<file path="config.mk">
export PLATFORM = asap7
export DESIGN_NAME = token_neuron_array
export DESIGN_NICKNAME = d
export VERILOG_FILES = /design/src/rtl/tt_token_pkg.sv /design/src/rtl/token_event_fifo.sv /design/src/rtl/token_neuron_array.sv
export SDC_FILE = /design/constraint.sdc
export NUM_CORES = 1
export LEC_CHECK = 0
export ABC_AREA = 1
export BUFFER_PORTS_ARGS = -buffer_cell BUFx3_ASAP7_75t_R
export CAP_MARGIN = 20
export CORE_MARGIN = 3
export CORE_UTILIZATION = 53
export CORNER = TC
export CTS_CLUSTER_SIZE = 20
export DETAILED_ROUTE_END_ITERATION = 16
export PLACE_DENSITY = 0.7
export SYNTH_ARGS = -nofsm -noshare
export SYNTH_HDL_FRONTEND = slang
export SYNTH_SLANG_ARGS = --single-unit
</file>
<file path="constraint.sdc">
# times in ps, capacitances in fF
create_clock -name clk -period 800 [get_ports clk]
set_input_delay 240 -clock clk [delete_from_list [all_inputs] [get_ports clk]]
set_output_delay 240 -clock clk [all_outputs]
set_load 2 [all_outputs]
</file>
<file path="src/rtl/tt_token_pkg.sv">
// Shared types and helpers for the token neuron array and the event router.
package tt_token_pkg;

    // Scan controller states
    typedef enum logic {
        IDLE = 1'b0,
        SCAN = 1'b1
    } fsm_e;

    // Configuration register selector
    typedef enum logic [1:0] {
        CFG_THRESH_ON  = 2'd0,
        CFG_THRESH_OFF = 2'd1,
        CFG_DURATION   = 2'd2,
        CFG_ENABLE     = 2'd3
    } cfg_sel_e;

    // Width-independent +/-1 step clamped to [lo, hi]; callers pass their own bounds.
    function automatic int sat_step(input int value, input logic up, input int lo, input int hi);
        if (up) begin
            return (value >= hi) ? hi : value + 1;
        end
        return (value <= lo) ? lo : value - 1;
    endfunction

endpackage

</file>
<file path="src/rtl/token_event_fifo.sv">
// Synchronous first-word-fall-through FIFO; head entry is always presented on out_data.
module token_event_fifo #(
    parameter int WIDTH = 4,
    parameter int DEPTH = 4
) (
    input  logic             clk,
    input  logic             rst_n,
    input  logic             in_valid,
    output logic             in_ready,
    input  logic [WIDTH-1:0] in_data,
    output logic             out_valid,
    input  logic             out_ready,
    output logic [WIDTH-1:0] out_data
);

    localparam int PTR_W = (DEPTH > 1) ? $clog2(DEPTH) : 1;

    logic [WIDTH-1:0] mem [DEPTH];
    logic [PTR_W-1:0] wr_ptr;
    logic [PTR_W-1:0] rd_ptr;
    logic [PTR_W:0]   fill;
    logic             push;
    logic             pop;

    // A full FIFO still takes a write when the head leaves in the same cycle.
    assign out_valid = (fill != '0);
    assign in_ready  = (fill != (PTR_W+1)'(DEPTH)) || out_ready;
    assign push      = in_valid && in_ready;
    assign pop       = out_valid && out_ready;
    assign out_data  = mem[rd_ptr];

    // Pointer and occupancy bookkeeping
    always_ff @(posedge clk or negedge rst_n) begin
        if (!rst_n) begin
            wr_ptr <= '0;
            rd_ptr <= '0;
            fill   <= '0;
        end else begin
            if (push) wr_ptr <= wr_ptr + PTR_W'(1);
            if (pop)  rd_ptr <= rd_ptr + PTR_W'(1);
            case ({push, pop})
                2'b10:   fill <= fill + (PTR_W+1)'(1);
                2'b01:   fill <= fill - (PTR_W+1)'(1);
                default: fill <= fill;
            endcase
        end
    end

    // Storage write; contents need no reset since fill gates visibility
    always_ff @(posedge clk) begin
        if (push) mem[wr_ptr] <= in_data;
    end

endmodule

</file>
<file path="src/rtl/token_neuron_array.sv">
// Array of token-counting neurons evaluated by a sequential scan on each global tick.
// Rise/fall edges are queued in an event FIFO feeding the network router.
module token_neuron_array
    import tt_token_pkg::*;
#(
    parameter int  NUM_NEURONS = 8,
    parameter int  COUNT_W     = 8,
    parameter int  DUR_W       = 4,
    parameter int  FIFO_DEPTH  = 4,
    localparam int ID_W        = $clog2(NUM_NEURONS)
) (
    input  logic               clk,
    input  logic               rst_n,
    input  logic               tick,
    input  logic               tok_valid,
    output logic               tok_ready,
    input  logic [ID_W-1:0]    tok_id,
    input  logic               tok_good,
    input  logic               cfg_we,
    output logic               cfg_ready,
    input  logic [ID_W-1:0]    cfg_addr,
    input  logic [1:0]         cfg_sel,
    input  logic [COUNT_W-1:0] cfg_data,
    output logic               ev_valid,
    input  logic               ev_ready,
    output logic [ID_W-1:0]    ev_id,
    output logic               ev_rise,
    output logic [NUM_NEURONS-1:0] on_vec,
    output logic               tick_overrun
);

    localparam int             CNT_MAX  = (1 << (COUNT_W - 1)) - 1;
    localparam int             CNT_MIN  = -(1 << (COUNT_W - 1));
    localparam logic [ID_W-1:0] LAST_IDX = ID_W'(NUM_NEURONS - 1);

    typedef struct packed {
        logic [ID_W-1:0] id;
        logic            rise;
    } event_t;

    fsm_e                      state;
    logic [ID_W-1:0]           scan_idx;
    logic                      tick_pending;
    logic                      overrun;

    logic signed [COUNT_W-1:0] count      [NUM_NEURONS];
    logic signed [COUNT_W-1:0] thresh_on  [NUM_NEURONS];
    logic signed [COUNT_W-1:0] thresh_off [NUM_NEURONS];
    logic [DUR_W-1:0]          duration   [NUM_NEURONS];
    logic [DUR_W-1:0]          timer      [NUM_NEURONS];
    logic [NUM_NEURONS-1:0]    on_state;
    logic [NUM_NEURONS-1:0]    enable;

    logic signed [COUNT_W-1:0] cur_count;
    logic [DUR_W-1:0]          cur_timer;
    logic [DUR_W-1:0]          timer_dec;
    logic                      want_rise;
    logic                      want_fall;
    logic                      ev_need;
    logic                      scan_stall;
    logic                      fifo_in_ready;
    event_t                    ev_in;
    event_t                    ev_out;

    assign tok_ready    = (state == IDLE);
    assign cfg_ready    = (state == IDLE);
    assign on_vec       = on_state;
    assign tick_overrun = overrun;
    assign ev_id        = ev_out.id;
    assign ev_rise      = ev_out.rise;

    // Evaluate the neuron under the scan pointer; the fall test uses the already-decremented timer
    always_comb begin
        cur_count  = count[scan_idx];
        cur_timer  = timer[scan_idx];
        timer_dec  = (cur_timer != '0) ? cur_timer - DUR_W'(1) : cur_timer;
        want_rise  = (state == SCAN) && enable[scan_idx] && !on_state[scan_idx]
                     && (cur_count >= thresh_on[scan_idx]);
        want_fall  = (state == SCAN) && enable[scan_idx] && on_state[scan_idx]
                     && ((timer_dec == '0) || (cur_count <= thresh_off[scan_idx]));
        ev_need    = want_rise || want_fall;
        scan_stall = ev_need && !fifo_in_ready;
        ev_in.id   = scan_idx;
        ev_in.rise = want_rise;
    end

    // Scan controller plus per-neuron state: tokens and config land in IDLE, evaluation in SCAN
    always_ff @(posedge clk or negedge rst_n) begin
        if (!rst_n) begin
            state        <= IDLE;
            scan_idx     <= '0;
            tick_pending <= 1'b0;
            overrun      <= 1'b0;
            on_state     <= '0;
            enable       <= '0;
            for (int i = 0; i < NUM_NEURONS; i++) begin
                count[i]      <= '0;
                thresh_on[i]  <= COUNT_W'(1);
                thresh_off[i] <= '0;
                duration[i]   <= DUR_W'(1);
                timer[i]      <= '0;
            end
        end else begin
            if (tick && tick_pending) overrun <= 1'b1;
            case (state)
                IDLE: begin
                    if (tok_valid && enable[tok_id]) begin
                        count[tok_id] <= COUNT_W'(sat_step(int'(count[tok_id]), tok_good,
                                                           CNT_MIN, CNT_MAX));
                    end
                    // Config is applied after the token so a disable always wins
                    if (cfg_we) begin
                        case (cfg_sel_e'(cfg_sel))
                            CFG_THRESH_ON:  thresh_on[cfg_addr]  <= cfg_data;
                            CFG_THRESH_OFF: thresh_off[cfg_addr] <= cfg_data;
                            CFG_DURATION:   duration[cfg_addr]   <= cfg_data[DUR_W-1:0];
                            CFG_ENABLE: begin
                                enable[cfg_addr] <= cfg_data[0];
                                if (!cfg_data[0]) begin
                                    count[cfg_addr]    <= '0;
                                    on_state[cfg_addr] <= 1'b0;
                                end
                            end
                            default: ;
                        endcase
                    end
                    if (tick || tick_pending) begin
                        state        <= SCAN;
                        scan_idx     <= '0;
                        tick_pending <= 1'b0;
                    end
                end
                SCAN: begin
                    if (tick) tick_pending <= 1'b1;
                    if (!scan_stall) begin
                        if (want_rise) begin
                            on_state[scan_idx] <= 1'b1;
                            timer[scan_idx]    <= duration[scan_idx];
                            count[scan_idx]    <= '0;
                        end else if (enable[scan_idx] && on_state[scan_idx]) begin
                            timer[scan_idx] <= timer_dec;
                            if (want_fall) on_state[scan_idx] <= 1'b0;
                        end
                        if (scan_idx == LAST_IDX) begin
                            state <= IDLE;
                        end else begin
                            scan_idx <= scan_idx + ID_W'(1);
                        end
                    end
                end
                default: state <= IDLE;
            endcase
        end
    end

    token_event_fifo #(
        .WIDTH ($bits(event_t)),
        .DEPTH (FIFO_DEPTH)
    ) u_event_fifo (
        .clk       (clk),
        .rst_n     (rst_n),
        .in_valid  (ev_need),
        .in_ready  (fifo_in_ready),
        .in_data   (ev_in),
        .out_valid (ev_valid),
        .out_ready (ev_ready),
        .out_data  (ev_out)
    );

endmodule

</file>
==> impl_metrics.toml <==
[synth]
synthArstFlopShare_pct = 94.7
ys_top_cells_by_area = "DFFASRHQNx1 (37%), OAI21x1 (10%), NAND2x1 (9.8%)"
synth_top_area_share_pct = 36.6
synth_seq_area_share_pct = 38.2
syn_area_um2 = 295
yosys_warnings = 1
netlist_top_cells_count = "NAND2x1 (329), DFFASRHQNx1 (285), OAI21x1 (260)"
synth_flop_cell = "DFFASRHQNx1"
ys_types = 38
synth_most_common_cell = "NAND2x1"
syn_area_per_cell_um2 = 0.133
synthCells = 2220
yosys.area.top_type = "DFFASRHQNx1"
ys_ff_latch = 301

[cts]
post_cts_resized = 0
root_buffer = "BUFx8"
h-tree-depth = 1
path_clk_slew_ps = 16
cts_inserted_buffers = 19
post-cts-setup-buffers = 0
hold_buffers = 0
cts_tree = "built"
cts_num_sinks = 301
clkLatencyLatePin_ps = 94
cts_buffer_depth = 3

[run_status]
violations = "slew limit"
run_status = "finished with violations"

[sta]
slew_violations = 79
post-route-period-util_pct = 84.4
max_freq_mhz = 1480
tns_ps = 0
rsz0062_at_grt = "false"
max_slew_margin_pct = -11.3
hold_viol_final = 0
period_needed_ps = 675
skew_ps = 9.67
setup_viol = 0
tightest_slew_ps = 356

[grt]
grt_pass1_wl_um = 10500
grt_max_degree = 125
gr-total-overflow = 0
grt_pass1_vias = 18300
track_usage_pct = 9.39

[setup_path]
end_kind = "flop"
worst-path-buf-inv = 2
cp_max_fo = 67
path_common_cell = "NAND2x2"
slowest_stage = "DFFASRHQNx1"
critPathTopFamily = "simple AND/OR/NAND/NOR gates"
crit_required_ps = 875
worstPathArrival_ps = 750
start_kind = "flop"
critPathMaxStageDelay_ps = 90
setup.worst_path.class = "flop to flop"
path_cells = "BUFx6f, NAND2x1, AOI21x1, OAI21x1, NAND2x2, XOR2x2, NAND2x2, NOR2x1, NAND2x1, AOI211x1, BUFx3, OAI21x1, NAND2x2, AO21x1, NAND2x2"

[layout]
antennaDiodeCount = 0
fillers = 2943
stdcell_count = 2636
area_growth_pct = 6.03
regArea_um2 = 113
multiInputGateArea_um2 = 159
fin_util_pct = 57.2
finalNetCount = 2477
drive_above_1_share_pct = 14.7

[floorplan]
initial_core_util_pct = 54.0
rows = 86
core-area_um2 = 547
die-area_um2 = 876
die_width_um = 29.6
pin_count = 39
die_y_um = 29.6

[power]
p_seq_share_pct = 25.7
switching_share_pct = 50.0
power_frac_clock_pct = 12.0
p_per_area_nw_per_um2 = 9020
p_int_w = 0.00141
p_leak_nw = 217
p_comb_share_pct = 62.3
p_switching_w = 0.00141
irDropWorstVdd_uv = 5800

[worst_hold_path]
min_path_type = "flop to flop"

[placed_design]
routabilityCongestion = 0.597
dpl.cell_count = 2605
port_buffers = 38
hpwlAfterDp_um = 4690

[detailed_routing]
route.detailed.drc = 0
routed_wl_um = 6980
drt_iter0_drc = 503
ant_nets = 0
avgViaCountPerCell = 7.86
avgRoutedWirePerCell_um = 2.65
first_pass_iters = 4
vias = 20700

[job]
maxCapViolations = 0
## path summary, 6_finish.rpt
check                                       start                endpoint  slack [ps]  cells past startpoint
max in group asynchronous                   rst_n            duration[12]         440                      2
hold / removal             u_event_fifo.mem[3][2]  u_event_fifo.mem[3][2]          51                      1
setup reg to reg                      scan_idx[0]               on_vec[7]         125                     15
setup / recovery                      scan_idx[0]               on_vec[7]         125                     15
min in group asynchronous                   rst_n               count[62]         146                      1
hold reg to reg            u_event_fifo.mem[3][2]  u_event_fifo.mem[3][2]          51                      1
## layout make-up
type	instances	share of cell area, %
repair buffers	55	1.71
multi-input cells	1532	50.7
tie cells	285	3.98
inverters	260	3.70
flip-flops and latches	301	36.0
clock buffers	29	2.20
clock inverters	2	0.0699
well taps	172	1.60
## logic make-up (layout without fill, tap and decap cells)
logic type	count (synthesis)	count (layout)	synth area share [%]
DFF	301	301	38.2
AOI/OAI and AO/OA	776	776	28.7
other	1	285	0.0148
xor gates and xnor gates	25	25	1.36
and+or+nand+nor	731	731	23.7
buffers and inverters	386	346	8.03
## sequential cells by signal, summed over array words and instances, names as in the netlist
register,count
timer,32
duration,32
u_event_fifo.mem,16
scan_idx,3
state,1
on_vec,8
tick_pending,1
enable,8
u_event_fifo.rd_ptr,2
thresh_off,64
count,64
u_event_fifo.wr_ptr,2
thresh_on,64
tick_overrun,1
u_event_fifo.fill,3
## layout by cell type, fill, tap and decap left out, types with 8 or more instances in the layout
cell type / count
AND2x2: 39
AND3x1: 36
AO21x1: 174
AO221x1: 9
AO22x1: 16
AOI21x1: 81
AOI221x1: 8
AOI22x1: 20
BUFx16f: 16
BUFx3: 48
DFFASRHQNx1: 285
DFFHQNx1: 16
INVx1: 255
NAND2x1: 329
NAND2x2: 10
NAND3x1: 63
NOR2x1: 236
OA21x2: 191
OAI21x1: 260
OAI22x1: 8
TIEHIx1: 285
XOR2x2: 23
## per-layer routing
metal / track usage (%) / vias to the layer above / wire length, um
M5: 1.22 / 0 / 138
M7: 0 / - / 0
M1: - / 7448 / -
M2: 22.1 / 11800 / 2520
M3: 19.9 / 1380 / 3540
M6: 0 / 0 / 0
M4: 2.06 / 115 / 782
## metrics by stage
stage               hold slack, ps  setup WS, ps  instance area, um^2  total power, W
floorplan                     49.6           188                  308         0.00232
global placement              51.0           119                  306         0.00246
detailed placement            51.8           108                  306         0.00248
CTS                           51.9           148                  313         0.00282
global route                  53.7           111                  313         0.00292
finish                        51.1           125                  313         0.00282
## power by group through the flow
stage	Combinational [W]	Clock (W)	Sequential, W
3_5_place_dp	0.00175	0	0.000735
4_1_cts	0.00175	0.000341	0.000726
5_1_grt	0.00183	0.000353	0.000734
2_1_floorplan	0.00160	0	0.000711
6_report	0.00176	0.000338	0.000726
3_3_place_gp	0.00173	0	0.000733
Note: power is estimated with default switching activity, not from simulation.
